==> src/rtl/lu_instr_issue.sv <==
// lu_instr_issue: instruction issue buffer in front of lu_processor.
// Host words enter a circular FIFO over a valid/ready handshake and leave
// at most one per cycle on registered OUT_VLD/OUT_INSTR. A HALT command
// word (top three bits all ones) is consumed silently and freezes issue
// until RESUME is pulsed. ISSUED_CNT counts cycles with OUT_VLD=1.
module lu_instr_issue #(
    parameter int INSTR_SIZE = 27,
    parameter int DEPTH      = 8,
    parameter int CNT_W      = 16
) (
    input  logic                       clk,
    input  logic                       rst,
    input  logic                       IN_VLD,
    input  logic [INSTR_SIZE-1:0]      IN_INSTR,
    output logic                       IN_RDY,
    input  logic                       ISSUE_EN,
    input  logic                       RESUME,
    output logic                       OUT_VLD,
    output logic [INSTR_SIZE-1:0]      OUT_INSTR,
    output logic [$clog2(DEPTH):0]     FIFO_COUNT,
    output logic                       FULL,
    output logic                       EMPTY,
    output logic                       HALTED,
    output logic [CNT_W-1:0]           ISSUED_CNT
);

    localparam int PTR_W = $clog2(DEPTH);
    localparam logic [PTR_W:0] FULL_LVL = (PTR_W + 1)'(DEPTH);
    localparam logic [2:0] HALT_CMD = 3'b111;

    typedef enum logic [0:0] {
        ST_RUN  = 1'b0,
        ST_HALT = 1'b1
    } state_t;

    // Storage is deliberately left unreset; only pointers/count define
    // which entries are meaningful.
    logic [INSTR_SIZE-1:0] mem [DEPTH];

    logic [PTR_W-1:0]      wr_ptr_reg;
    logic [PTR_W-1:0]      rd_ptr_reg;
    logic [PTR_W:0]        count_reg;
    state_t                state_reg;
    logic                  out_vld_reg;
    logic [INSTR_SIZE-1:0] out_instr_reg;
    logic [CNT_W-1:0]      issued_cnt_reg;

    logic                  full;
    logic                  empty;
    logic                  push;
    logic                  pop;
    logic [INSTR_SIZE-1:0] head_word;
    logic                  head_is_halt;

    // Status is derived from the registered count only, so a pop in the
    // same cycle never opens a slot for a simultaneous push.
    assign full  = (count_reg == FULL_LVL);
    assign empty = (count_reg == '0);
    assign push  = IN_VLD && !full;
    assign pop   = (state_reg == ST_RUN) && ISSUE_EN && !empty;

    // The head must be decoded in the same cycle it is popped, so the
    // array is read asynchronously at the read pointer.
    assign head_word    = mem[rd_ptr_reg];
    assign head_is_halt = (head_word[INSTR_SIZE-1 -: 3] == HALT_CMD);

    // Write accepted host words into the slot under the write pointer.
    always_ff @(posedge clk) begin
        if (push) begin
            mem[wr_ptr_reg] <= IN_INSTR;
        end
    end

    // Pointer and occupancy bookkeeping; pointers wrap naturally because
    // DEPTH is a power of two.
    always_ff @(posedge clk) begin
        if (rst) begin
            wr_ptr_reg <= '0;
            rd_ptr_reg <= '0;
            count_reg  <= '0;
        end else begin
            if (push) begin
                wr_ptr_reg <= wr_ptr_reg + 1'b1;
            end
            if (pop) begin
                rd_ptr_reg <= rd_ptr_reg + 1'b1;
            end
            case ({push, pop})
                2'b10:   count_reg <= count_reg + 1'b1;
                2'b01:   count_reg <= count_reg - 1'b1;
                default: count_reg <= count_reg;
            endcase
        end
    end

    // RUN/HALT state machine with registered issue outputs and counter.
    always_ff @(posedge clk) begin
        if (rst) begin
            state_reg      <= ST_RUN;
            out_vld_reg    <= 1'b0;
            out_instr_reg  <= '0;
            issued_cnt_reg <= '0;
        end else begin
            case (state_reg)
                ST_RUN: begin
                    if (pop) begin
                        if (head_is_halt) begin
                            // HALT words are swallowed, never issued.
                            out_vld_reg <= 1'b0;
                            state_reg   <= ST_HALT;
                        end else begin
                            out_vld_reg    <= 1'b1;
                            out_instr_reg  <= head_word;
                            issued_cnt_reg <= issued_cnt_reg + 1'b1;
                        end
                    end else begin
                        out_vld_reg <= 1'b0;
                    end
                end
                ST_HALT: begin
                    out_vld_reg <= 1'b0;
                    if (RESUME) begin
                        state_reg <= ST_RUN;
                    end
                end
                default: begin
                    out_vld_reg <= 1'b0;
                    state_reg   <= ST_RUN;
                end
            endcase
        end
    end

    assign IN_RDY     = !full;
    assign FULL       = full;
    assign EMPTY      = empty;
    assign FIFO_COUNT = count_reg;
    assign HALTED     = (state_reg == ST_HALT);
    assign OUT_VLD    = out_vld_reg;
    assign OUT_INSTR  = out_instr_reg;
    assign ISSUED_CNT = issued_cnt_reg;

endmodule
==> config.mk <==
export PLATFORM = asap7
export DESIGN_NAME = lu_instr_issue
export DESIGN_NICKNAME = d
export VERILOG_FILES = /design/src/rtl/lu_instr_issue.sv
export SDC_FILE = /design/constraint.sdc
export NUM_CORES = 1
export LEC_CHECK = 0
export BUFFER_PORTS_ARGS = -buffer_cell BUFx2_ASAP7_75t_R
export CORE_ASPECT_RATIO = 0.7
export CORE_UTILIZATION = 50
export CORNER = BC
export CTS_BUF_LIST = BUFx8_ASAP7_75t_R
export CTS_CLUSTER_SIZE = 40
export DETAILED_ROUTE_END_ITERATION = 10
export MAX_ROUTING_LAYER = M5
export PLACE_DENSITY_LB_ADDON = 0.2
export REMOVE_ABC_BUFFERS = 1
export SETUP_SLACK_MARGIN = 30.0
export SYNTH_ARGS = -nofsm -noshare
export SYNTH_HDL_FRONTEND = slang
export SYNTH_SLANG_ARGS = --single-unit
==> constraint.sdc <==
# times in ps, capacitances in fF
create_clock -name clk -period 389 [get_ports clk]
set_input_delay 19.45 -clock clk [delete_from_list [all_inputs] [get_ports clk]]
set_output_delay 19.45 -clock clk [all_outputs]
set_load 3 [all_outputs]
Word level (Yosys, flattened, before mapping)
Memories as Yosys holds them, arrays and structs flattened. A register that Yosys moved wholly into a read port is not among the register bits.
Index checks and enable logic that the tools add are counted.
- flip-flop bits (word level): 55
- memory bits (writable): 216
- input bits: 32
- output and inout port bits: 52
- memories: 1
- memories (memory ; words ; width ; rd ports ; clocked after Yosys merged registers in ; write ports ; line ; text):
    mem ; 8 ; 27 ; 1 ; 1 ; 1 ; 38 ; logic [INSTR_SIZE-1:0] mem [DEPTH];
- add/sub/neg operators: 5
- eq/ne operators: 4
- mux-type cells: 12
- bitwise logic cells: 2
- reduce and logical (&&, ||, !) cells: 8
- operator list (kind ; number):
    adder 16 x 1 -> 16 bit (second input constant) ; 1
    one-hot mux 4 bit (2 select lines) ; 1
    2-to-1 mux 1 bit ; 7
    adder 3 x 1 -> 3 bit (second input constant) ; 2
    2-to-1 mux 3 bit ; 2
    adder 4 x 1 -> 4 bit (second input constant) ; 1
    == test 4 bit (second input constant) ; 1
    logical NOT 4 bit ; 1
    one-hot mux 1 bit (2 select lines) ; 2
    subtractor 4 x 1 -> 4 bit (second input constant) ; 1
    == test 3 bit (second input constant) ; 1
    logical AND 1 bit ; 3
    AND reduction 3 bit ; 1
    == test 2 x 1 -> 1 bit (second input constant) ; 1
    == test 2 bit (second input constant) ; 1
    logical NOT 1 bit ; 2
    NOT 1 bit ; 2
    nonzero test 2 bit ; 1

Longest topological paths before layout
Gate-level depths: netlist of the first run.
- word-level depth: 5
- mapped depth: 11
- mapped depth without buffers: 11

Worst setup path before layout of the first run
Ideal clock, no wire load.
- kind: reg2reg
- start point: reg issued_cnt_reg[0] (netlist: ISSUED_CNT[0])
- end point: reg issued_cnt_reg[15] (netlist: ISSUED_CNT[15])
- setup time: 15.0 ps
- data arrival time: 244.7 ps
- required time: 374.0 ps
- slack: 129.4 ps
- stages on the path, launching flop included: 8
- cell sequence: DFFHQNx1 -> OR4x1 -> OR4x1 -> OR3x2 -> OR4x2 -> NOR3x1 -> AND4x1 -> OR2x2
- longest elaborated chain between the ends: 1
- RTL lines (what ; line ; text):
    start, declared ; 46 ; logic [CNT_W-1:0] issued_cnt_reg;
    start signal, assigned ; 114 ; issued_cnt_reg <= issued_cnt_reg + 1'b1;
    adder 16 x 1 -> 16 bit ; 114 ;
Every way passes these cells.
A chain may end at the register's enable or synchronous reset.

==> report_table.html, run 1 <==
<table>
<tr><th>Metric</th><th>Value</th></tr>
<tr><th colspan="2">STA</th></tr>
<tr><td>Hold slack final</td><td>2.92 ps</td></tr>
<tr><td>Maximum clock skew at final layout</td><td>4.70 ps</td></tr>
<tr><td>Actual slew at the worst max-slew pin</td><td>160 ps</td></tr>
<tr><td>Timing-limited maximum frequency</td><td>3230 MHz</td></tr>
<tr><td>Min Clock Period, post-route</td><td>310 ps</td></tr>
<tr><td>Sum Neg Setup Slack</td><td>0 ps</td></tr>
<tr><td>Portion of the clock cycle consumed by the worst path in the final layout</td><td>79.6%</td></tr>
<tr><td>Count of final hold-check violations</td><td>0</td></tr>
<tr><td>Final-report max-slew violation count</td><td>0</td></tr>
<tr><td>Rel. slew slack</td><td>50.1%</td></tr>
<tr><td>Setup repair after global routing missed its margin</td><td>false</td></tr>
<tr><td>Final setup fails</td><td>0</td></tr>
<tr><th colspan="2">Power</th></tr>
<tr><td>Share of power burned in the clock network</td><td>16.6%</td></tr>
<tr><td>Switching share of total power</td><td>31.2%</td></tr>
<tr><td>Peak ir drop on the vdd network</td><td>0.00568 V</td></tr>
<tr><td>Switching pwr</td><td>1.46 mW</td></tr>
<tr><td>Power Density</td><td>23800 nW/um^2</td></tr>
<tr><td>Combinational share of power</td><td>39.2%</td></tr>
<tr><td>Proportion of power drawn by flip-flops and latches</td><td>44.1%</td></tr>
<tr><td>Leakage power of the design</td><td>121 nW</td></tr>
<tr><td>Pint</td><td>3.22 mW</td></tr>
<tr><th colspan="2">Clock network</th></tr>
<tr><td>CTS-repair resized insts</td><td>0</td></tr>
<tr><td>Setup Buffers After CTS</td><td>0</td></tr>
<tr><td>H-tree levels</td><td>1</td></tr>
<tr><td>Cell at the root of the clock tree</td><td>BUFx8_ASAP7_75t_R</td></tr>
<tr><td>Cts bufs inserted</td><td>30</td></tr>
<tr><td>Clock latency on the worst-skew pair</td><td>64 ps</td></tr>
<tr><td>Clock-pin slew on the worst setup and hold paths</td><td>12 ps</td></tr>
<tr><td>Clock tree from TritonCTS</td><td>done</td></tr>
<tr><td>Number of sinks driven by the clock tree</td><td>274</td></tr>
<tr><td>Maximum buffer depth of the clock tree</td><td>3</td></tr>
<tr><th colspan="2">Layout</th></tr>
<tr><td>Share of post-route cells with drive strength above 1</td><td>28.1%</td></tr>
<tr><td>Number of flip-flops in the largest register</td><td>216</td></tr>
<tr><td>Multi-input gate area</td><td>83.6 um^2</td></tr>
<tr><td>Top reg by flops</td><td>mem</td></tr>
<tr><td>Count of fill cells added during filler insertion</td><td>1876</td></tr>
<tr><td>Diode count</td><td>0</td></tr>
<tr><td>Post-layout utilization of the core</td><td>55.7%</td></tr>
<tr><td>Area taken by flip-flops and latches</td><td>79.9 um^2</td></tr>
<tr><td>Final-stage net count</td><td>1600</td></tr>
<tr><td>Area growth syn-to-layout</td><td>9.88%</td></tr>
<tr><th colspan="2">Worst setup path</th></tr>
<tr><td>Critical path launch point type</td><td>flip-flop</td></tr>
<tr><td>Required time of the critical path</td><td>443 ps</td></tr>
<tr><td>Arr. time, crit path</td><td>363 ps</td></tr>
<tr><td>Setup crit end kind</td><td>flip-flop</td></tr>
<tr><td>Crit path max fanout</td><td>24</td></tr>
<tr><td>Crit path buf inv count</td><td>2</td></tr>
<tr><td>Worst path top cell family by delay</td><td>simple AND/OR/NAND/NOR gates</td></tr>
<tr><td>Cell chain of the critical path</td><td>INVx1 -&gt; OA211x2 -&gt; OR3x1 -&gt; AND2x2 -&gt; AO21x1 -&gt; BUFx3 -&gt; OR4x1 -&gt; NAND2x1</td></tr>
<tr><td>Cell with the largest stage delay on the worst path</td><td>DFFHQNx3_ASAP7_75t_R</td></tr>
<tr><td>CP Class</td><td>flip-flop to flip-flop</td></tr>
<tr><td>Biggest cell delay along the critical path</td><td>61 ps</td></tr>
<tr><th colspan="2">Routing</th></tr>
<tr><td>Length of the first detailed-routing pass in iterations</td><td>3</td></tr>
<tr><td>Residual DRC</td><td>0</td></tr>
<tr><td>Sum of routed wire length over all layers</td><td>3400 um</td></tr>
<tr><td>Remaining antenna violation count</td><td>0</td></tr>
<tr><td>M3 wire len</td><td>1520 um</td></tr>
<tr><td>Via density per instance</td><td>7.02</td></tr>
<tr><td>Post-DR wirelength/cell</td><td>2.00 um</td></tr>
<tr><td>Routed vias</td><td>11900</td></tr>
<tr><td>Routed wire length on M4</td><td>217 um</td></tr>
<tr><td>Initial DRC Count</td><td>243</td></tr>
<tr><td>Routed length on M2</td><td>1570 um</td></tr>
<tr><th colspan="2">Floorplan</th></tr>
<tr><td>Placeable core area</td><td>353 um^2</td></tr>
<tr><td>Total die area</td><td>438 um^2</td></tr>
<tr><td>DIE WIDTH</td><td>24.6 um</td></tr>
<tr><td>Core Rows</td><td>58</td></tr>
<tr><td>Chip Height</td><td>17.8 um</td></tr>
<tr><td>I/O pin count</td><td>84</td></tr>
<tr><td>Initial core utilization</td><td>50.7%</td></tr>
<tr><th colspan="2">Run</th></tr>
<tr><td>Count of maximum capacitance violations</td><td>0</td></tr>
<tr><th colspan="2">Global routing</th></tr>
<tr><td>Global-route wire length before repair</td><td>5410 um</td></tr>
<tr><td>Number of global-route vias before repair</td><td>10700</td></tr>
<tr><td>Total global-route track usage</td><td>12.1%</td></tr>
<tr><td>Maximum number of pins on one net before global-route repair</td><td>75</td></tr>
<tr><td>Congestion Overflow GR</td><td>0</td></tr>
<tr><th colspan="2">Yosys</th></tr>
<tr><td>Sequential fraction of the synthesis area</td><td>44.7%</td></tr>
<tr><td>Syn Std Cell Area</td><td>179 um^2</td></tr>
<tr><td>Syn Area/Cell</td><td>0.124 um^2</td></tr>
<tr><td>Share of Yosys cell area claimed by the top area cell type</td><td>44.7%</td></tr>
<tr><td>Count of warnings emitted by yosys</td><td>1</td></tr>
<tr><td>Cells taking the most area after synthesis</td><td>DFFHQNx1_ASAP7_75t_R 45%, AO21x1_ASAP7_75t_R 13%, NOR2x1_ASAP7_75t_R 11%</td></tr>
<tr><td>Number of flip-flops and latches in the synthesized netlist</td><td>274</td></tr>
<tr><td>Number of library cell types mapped by synthesis</td><td>29</td></tr>
<tr><td>Yosys top cell by area</td><td>DFFHQNx1_ASAP7_75t_R</td></tr>
<tr><td>Cells after synthesis</td><td>1438</td></tr>
<tr><th colspan="2">Place</th></tr>
<tr><td>HPWL Detailed</td><td>2010 um</td></tr>
<tr><td>Weighted congestion at the end of routability-driven global placement</td><td>0.567</td></tr>
<tr><td>Port Buffers</td><td>83</td></tr>
<tr><th colspan="2">Min path</th></tr>
<tr><td>Worst Hold Class</td><td>input port to flip-flop</td></tr>
<tr><td>Start point of the worst min-delay path</td><td>IN_INSTR[2]</td></tr>
<tr><th colspan="2">Outcome</th></tr>
<tr><td>Status</td><td>complete, no violations</td></tr>
</table>
-- cells in the mapped netlist --
library cell and number:
NAND2x1_ASAP7_75t_R 89, DFFHQNx1_ASAP7_75t_R 274, AOI211x1_ASAP7_75t_R 2, NOR3x1_ASAP7_75t_R 2
INVx1_ASAP7_75t_R 165, OR4x2_ASAP7_75t_R 1, AND4x1_ASAP7_75t_R 10, OR3x1_ASAP7_75t_R 43
AND3x1_ASAP7_75t_R 17, OA211x2_ASAP7_75t_R 112, AO21x1_ASAP7_75t_R 270, BUFx3_ASAP7_75t_R 16
XOR2x2_ASAP7_75t_R 1, OAI22x1_ASAP7_75t_R 1, OA31x2_ASAP7_75t_R 1, AOI22x1_ASAP7_75t_R 1
OR4x1_ASAP7_75t_R 26, OAI21x1_ASAP7_75t_R 9, OA21x2_ASAP7_75t_R 5, AND2x2_ASAP7_75t_R 61
XNOR2x2_ASAP7_75t_R 7, AND2x4_ASAP7_75t_R 1, OR3x2_ASAP7_75t_R 1, NOR2x1_ASAP7_75t_R 221
INVx2_ASAP7_75t_R 2, FAx1_ASAP7_75t_R 1, AOI21x1_ASAP7_75t_R 3, BUFx2_ASAP7_75t_R 90
OR2x2_ASAP7_75t_R 6
-- per-stage QoR --
stage | area (um^2) | std cells | total power, mW | setup slack, ps
global placement | 183 | 1557 | 3.88 | 81.0
global route | 196 | 1701 | 4.84 | 70.8
detailed placement | 183 | 1557 | 3.89 | 76.9
CTS | 196 | 1697 | 4.69 | 79.8
finish | 196 | 1701 | 4.68 | 79.4
floorplan | 171 | 1332 | 3.70 | -477
-- placed cells by master, fill, tap and decap left out --
cell type and instances:
AND2x2_ASAP7_75t_R 61, AND2x4_ASAP7_75t_R 1, AND3x1_ASAP7_75t_R 13, AND3x2_ASAP7_75t_R 4, AND4x1_ASAP7_75t_R 6, AND4x2_ASAP7_75t_R 4, AO21x1_ASAP7_75t_R 270, AOI211x1_ASAP7_75t_R 2
AOI21x1_ASAP7_75t_R 3, AOI22x1_ASAP7_75t_R 1, BUFx2_ASAP7_75t_R 177, BUFx3_ASAP7_75t_R 24, BUFx6f_ASAP7_75t_R 2, BUFx8_ASAP7_75t_R 35, DFFHQNx1_ASAP7_75t_R 272, DFFHQNx2_ASAP7_75t_R 1
DFFHQNx3_ASAP7_75t_R 1, FAx1_ASAP7_75t_R 1, INVx1_ASAP7_75t_R 180, INVx2_ASAP7_75t_R 2, NAND2x1_ASAP7_75t_R 89, NOR2x1_ASAP7_75t_R 221, NOR3x1_ASAP7_75t_R 2, OA211x2_ASAP7_75t_R 112
OA21x2_ASAP7_75t_R 5, OA31x2_ASAP7_75t_R 1, OAI21x1_ASAP7_75t_R 9, OAI22x1_ASAP7_75t_R 1, OR2x2_ASAP7_75t_R 6, OR3x1_ASAP7_75t_R 43, OR3x2_ASAP7_75t_R 1, OR4x1_ASAP7_75t_R 26
OR4x2_ASAP7_75t_R 1, XNOR2x2_ASAP7_75t_R 7, XOR2x2_ASAP7_75t_R 1
-- what timing repair did --
action	CTS	global route
setup endpoints to repair	0	0
endpoints found under the hold margin	218	12
hold buffers	90	4
-- routing by layer --
metal	vias up	share of wire (%)	GRT usage [%]
M7	-	0	-
M5	0	2.6	1.75
M6	0	0	-
M3	461	45	17.3
M2	6408	46	24.4
M4	98	6.4	1.85
M1	4971	-	-
-- tightest hold or removal path: stages --
cell	delay (ps)
BUFx2_ASAP7_75t_R	11
BUFx2_ASAP7_75t_R	12
BUFx2_ASAP7_75t_R	18
AO21x1_ASAP7_75t_R	18
-- cell families after synthesis --
group	count (synthesis)	synth area share, %
compound gates	404	22.1
xor+xnor	8	0.718
fa+ha+maj	1	0.114
buf+inv	273	8.56
flops	274	44.7
simple gates	478	23.8
-- power groups by stage --
| stage | logic [mW] | clock network (mW) | registers [mW] |
|---|---|---|---|
| 2_1_floorplan | 1.57 | 0 | 2.13 |
| 3_3_place_gp | 1.78 | 0 | 2.10 |
| 3_5_place_dp | 1.79 | 0 | 2.10 |
| 4_1_cts | 1.84 | 0.787 | 2.07 |
| 5_1_grt | 1.93 | 0.822 | 2.09 |
| 6_report | 1.84 | 0.778 | 2.06 |
-- cell type report --
class	count	area share, %
clock inverters	15	0.334
flip-flops and latches	274	40.7
clock buffers	35	3.12
multi-input cells	891	42.6
repair buffers	203	7.79
well taps	116	1.72
inverters	167	3.73
-- final timing paths --
path                                       to  slack (ps)  cells past startpoint
worst max-delay path             OUT_INSTR[8]          79                      8
worst min-delay path                mem[5][2]           3                      4
worst max register to register   OUT_INSTR[8]          79                      8
worst min register to register  OUT_INSTR[12]          43                      2
(Power assumes the default switching activity.)
==> inputs of run 2 (changes only) <==
Clock period 389 ps to 270 ps, I/O delays scaled along.
==> run 2 against run 1 <==
Net effect: final area grew 2.7%; die area is the same; maximum frequency grew 24%; flip-flop and latch count is the same; clock power grew 41%; total power grew 47%; highest routed layer unchanged.
==> report_table.html, run 2 (synthesis gave the netlist of run 1 again) <==
<table>
<tr><th>Metric</th><th>Value</th></tr>
<tr><th colspan="2">Floorplan</th></tr>
<tr><td>Initial core utilization</td><td>50.7% (unchanged)</td></tr>
<tr><td>DIE WIDTH</td><td>24.6 um (unchanged)</td></tr>
<tr><td>Placeable core area</td><td>353 um^2 (unchanged)</td></tr>
<tr><td>Chip Height</td><td>17.8 um (unchanged)</td></tr>
<tr><td>Total die area</td><td>438 um^2 (unchanged)</td></tr>
<tr><td>Core Rows</td><td>58 (unchanged)</td></tr>
<tr><td>I/O pin count</td><td>84 (unchanged)</td></tr>
<tr><th colspan="2">Clock network</th></tr>
<tr><td>H-tree levels</td><td>1 (unchanged)</td></tr>
<tr><td>Number of sinks driven by the clock tree</td><td>274 (unchanged)</td></tr>
<tr><td>Cts bufs inserted</td><td>30 (unchanged)</td></tr>
<tr><td>Clock latency on the worst-skew pair</td><td>64 ps (about the same)</td></tr>
<tr><td>Clock-pin slew on the worst setup and hold paths</td><td>12 ps (about the same)</td></tr>
<tr><td>Maximum buffer depth of the clock tree</td><td>3 (unchanged)</td></tr>
<tr><td>Cell at the root of the clock tree</td><td>BUFx8_ASAP7_75t_R</td></tr>
<tr><td>Clock tree from TritonCTS</td><td>done</td></tr>
<tr><th colspan="2">Place</th></tr>
<tr><td>HPWL Detailed</td><td>2080 um (+3.6%)</td></tr>
<tr><td>Port Buffers</td><td>83 (unchanged)</td></tr>
<tr><td>Weighted congestion at the end of routability-driven global placement</td><td>0.572 (+0.85%)</td></tr>
<tr><td>Post-place instance area</td><td>185 um^2 (+1.5%)</td></tr>
<tr><td>Cell count after placement</td><td>1578 (+1.3%)</td></tr>
<tr><th colspan="2">Global routing</th></tr>
<tr><td>Global-route wire length before repair</td><td>5580 um (+3.1%)</td></tr>
<tr><td>Maximum number of pins on one net before global-route repair</td><td>55 (-27%)</td></tr>
<tr><td>Congestion Overflow GR</td><td>0 (unchanged)</td></tr>
<tr><td>Total global-route track usage</td><td>12.4% (+0.34 points)</td></tr>
<tr><td>Number of global-route vias before repair</td><td>11200 (+4.2%)</td></tr>
<tr><th colspan="2">Layout</th></tr>
<tr><td>Diode count</td><td>0 (unchanged)</td></tr>
<tr><td>Post-route cell area</td><td>202 um^2 (+2.7%)</td></tr>
<tr><td>Number of flip-flops in the largest register</td><td>216 (unchanged)</td></tr>
<tr><td>Most frequent cells in the layout</td><td>271 x DFFHQNx1_ASAP7_75t_R, 270 x AO21x1_ASAP7_75t_R, 221 x NOR2x1_ASAP7_75t_R</td></tr>
<tr><td>Non-Filler Instances</td><td>1751 (+2.9%)</td></tr>
<tr><td>Final-stage net count</td><td>1651 (+3.2%)</td></tr>
<tr><td>Leading cell type in the layout, fill and taps excluded</td><td>DFFHQNx1_ASAP7_75t_R</td></tr>
<tr><td>Area growth syn-to-layout</td><td>12.8%</td></tr>
<tr><td>Top reg by flops</td><td>mem</td></tr>
<tr><td>Share of post-route cells with drive strength above 1</td><td>30.6% (+2.4 points)</td></tr>
<tr><th colspan="2">Min path</th></tr>
<tr><td>Hold Path Depth</td><td>5 (+1)</td></tr>
<tr><td>Worst-case hold path end point</td><td>mem[6][21]</td></tr>
<tr><td>Start point of the worst min-delay path</td><td>IN_INSTR[21]</td></tr>
<tr><td>Worst Hold Class</td><td>input port to flip-flop</td></tr>
<tr><th colspan="2">STA</th></tr>
<tr><td>Portion of the clock cycle consumed by the worst path in the final layout</td><td>92.7% (+13 points)</td></tr>
<tr><td>Timing-limited maximum frequency</td><td>4000 MHz (+24%)</td></tr>
<tr><td>Hold slack final</td><td>6.48 ps (+3.56 ps)</td></tr>
<tr><td>Actual slew at the worst max-slew pin</td><td>133 ps (-26.3 ps)</td></tr>
<tr><td>Final setup fails</td><td>0 (unchanged)</td></tr>
<tr><td>Maximum clock skew at final layout</td><td>3.94 ps (-0.762 ps)</td></tr>
<tr><td>Setup repair after global routing missed its margin</td><td>true</td></tr>
<tr><td>Count of final hold-check violations</td><td>0 (unchanged)</td></tr>
<tr><td>Min Clock Period, post-route</td><td>250 ps (-59.4 ps)</td></tr>
<tr><td>Final-report max-slew violation count</td><td>0 (unchanged)</td></tr>
<tr><td>Rel. slew slack</td><td>58.3% (+8.2 points)</td></tr>
<tr><td>Sum Neg Setup Slack</td><td>0 ps (unchanged)</td></tr>
<tr><th colspan="2">Worst setup path</th></tr>
<tr><td>Cell with the largest stage delay on the worst path</td><td>DFFHQNx2_ASAP7_75t_R</td></tr>
<tr><td>Critical path launch point type</td><td>flip-flop</td></tr>
<tr><td>R2R Setup Slk</td><td>20 ps (-60 ps)</td></tr>
<tr><td>Cell chain of the critical path</td><td>BUFx6f -&gt; NAND2x1 -&gt; OA211x2 -&gt; OR3x1 -&gt; AND4x1 -&gt; AO21x1 -&gt; BUFx6f -&gt; OA21x2 -&gt; AOI211x1</td></tr>
<tr><td>Required time of the critical path</td><td>320 ps (-123 ps)</td></tr>
<tr><td>Arr. time, crit path</td><td>301 ps (-63 ps)</td></tr>
<tr><td>Worst flop-to-flop path endpoint</td><td>ISSUED_CNT[1]</td></tr>
<tr><td>Setup crit end kind</td><td>flip-flop</td></tr>
<tr><td>Biggest cell delay along the critical path</td><td>50 ps (-11 ps)</td></tr>
<tr><td>Crit path buf inv count</td><td>2 (unchanged)</td></tr>
<tr><td>Cell occurring most often along the worst timing path</td><td>BUFx6f_ASAP7_75t_R</td></tr>
<tr><td>Crit path max fanout</td><td>24 (unchanged)</td></tr>
<tr><td>Number of cells on the worst reg-to-reg path</td><td>9 (+1)</td></tr>
<tr><td>CP Class</td><td>flip-flop to flip-flop</td></tr>
<tr><td>Worst path top cell family by delay</td><td>compound AO/OA/AOI/OAI gates</td></tr>
<tr><th colspan="2">Power</th></tr>
<tr><td>Peak ir drop on the vdd network</td><td>0.00890 V (+57%)</td></tr>
<tr><td>Overall Power</td><td>6.88 mW (+47%)</td></tr>
<tr><td>Leakage power of the design</td><td>127 nW (+5.3%)</td></tr>
<tr><td>Power Density</td><td>34100 nW/um^2 (+43%)</td></tr>
<tr><th colspan="2">Routing</th></tr>
<tr><td>Sum of routed wire length over all layers</td><td>3510 um (+3.3%)</td></tr>
<tr><td>Remaining antenna violation count</td><td>0 (unchanged)</td></tr>
<tr><td>Routed vias</td><td>12300 (+2.7%)</td></tr>
<tr><td>Via density per instance</td><td>7.00 (-0.24%)</td></tr>
<tr><td>Residual DRC</td><td>0 (unchanged)</td></tr>
<tr><td>Length of the first detailed-routing pass in iterations</td><td>3 (unchanged)</td></tr>
<tr><td>Initial DRC Count</td><td>335 (+38%)</td></tr>
<tr><td>Post-DR wirelength/cell</td><td>2.00 um (+0.38%)</td></tr>
<tr><th colspan="2">Run</th></tr>
<tr><td>Count of maximum capacitance violations</td><td>0 (unchanged)</td></tr>
<tr><th colspan="2">Outcome</th></tr>
<tr><td>Status</td><td>complete, no violations</td></tr>
</table>
run 2: changes by cell type in the layout (fill, tap and decap cells not counted), sizes merged:
cell | previous run | this run
BUF | 238 | 287
INV | 182 | 183
run 2: how the worst max path moves through the flow:
stage                                to  depth (start not counted)  slack [ps]  startpoint
final                     ISSUED_CNT[1]                          9          20   flip-flop
after global routing      OUT_INSTR[13]                         10          14   flip-flop
after CTS                 ISSUED_CNT[2]                         11          22   flip-flop
after detailed placement   OUT_INSTR[5]                         10          14   flip-flop
after global placement     OUT_INSTR[5]                         11          19   flip-flop
after floorplan            OUT_INSTR[0]                          7        -596   flip-flop
run 2: final cells by class:
cell class,instances,area [um^2]
repair buffers,254,20.7
clock inverters,16,0.773
well taps,116,3.38
clock buffers,33,5.77
flip-flops and latches,274,80.0
multi-input cells,891,83.7
inverters,167,7.35
fillers,1906,151
run 2: per-stage QoR:
stage	setup WS (ps)	utilization, %
floorplan	-596	-
global placement	18.7	52.6
detailed placement	14.2	52.6
CTS	21.9	57.0
global route	13.7	57.2
finish	19.7	57.2
run 2: routing by layer:
| layer | vias to the layer above | share of wire, % | routed length (um) | track usage, % |
|---|---|---|---|---|
| M1 | 5072 | - | - | - |
| M5 | 0 | 2.7 | 94 | 1.83 |
| M7 | - | 0 | 0 | - |
| M4 | 106 | 6.7 | 236 | 1.74 |
| M3 | 512 | 46 | 1620 | 18.5 |
| M6 | 0 | 0 | 0 | - |
| M2 | 6570 | 45 | 1560 | 24.3 |
run 2: worst min-delay path: cells and delay by family:
family / cells / cell delay (ps)
buf+inv: 4 / 51
compound gates: 1 / 17
run 2: timing repair:
action,4_1_cts,5_1_grt
endpoints found under the hold margin,230,0
setup endpoints to repair,37,71
pin swaps,6,10
setup buffers,4,5
hold buffers,113,0
cloned,2,0
gates resized for setup,6,7
run 2: power breakdown:
part	leakage (nW)	internal (mW)	switching, mW
clock	5.37	0.565	0.534
combinational	81.2	1.62	1.21
sequential	40.5	2.55	0.405
total	127	4.73	2.15
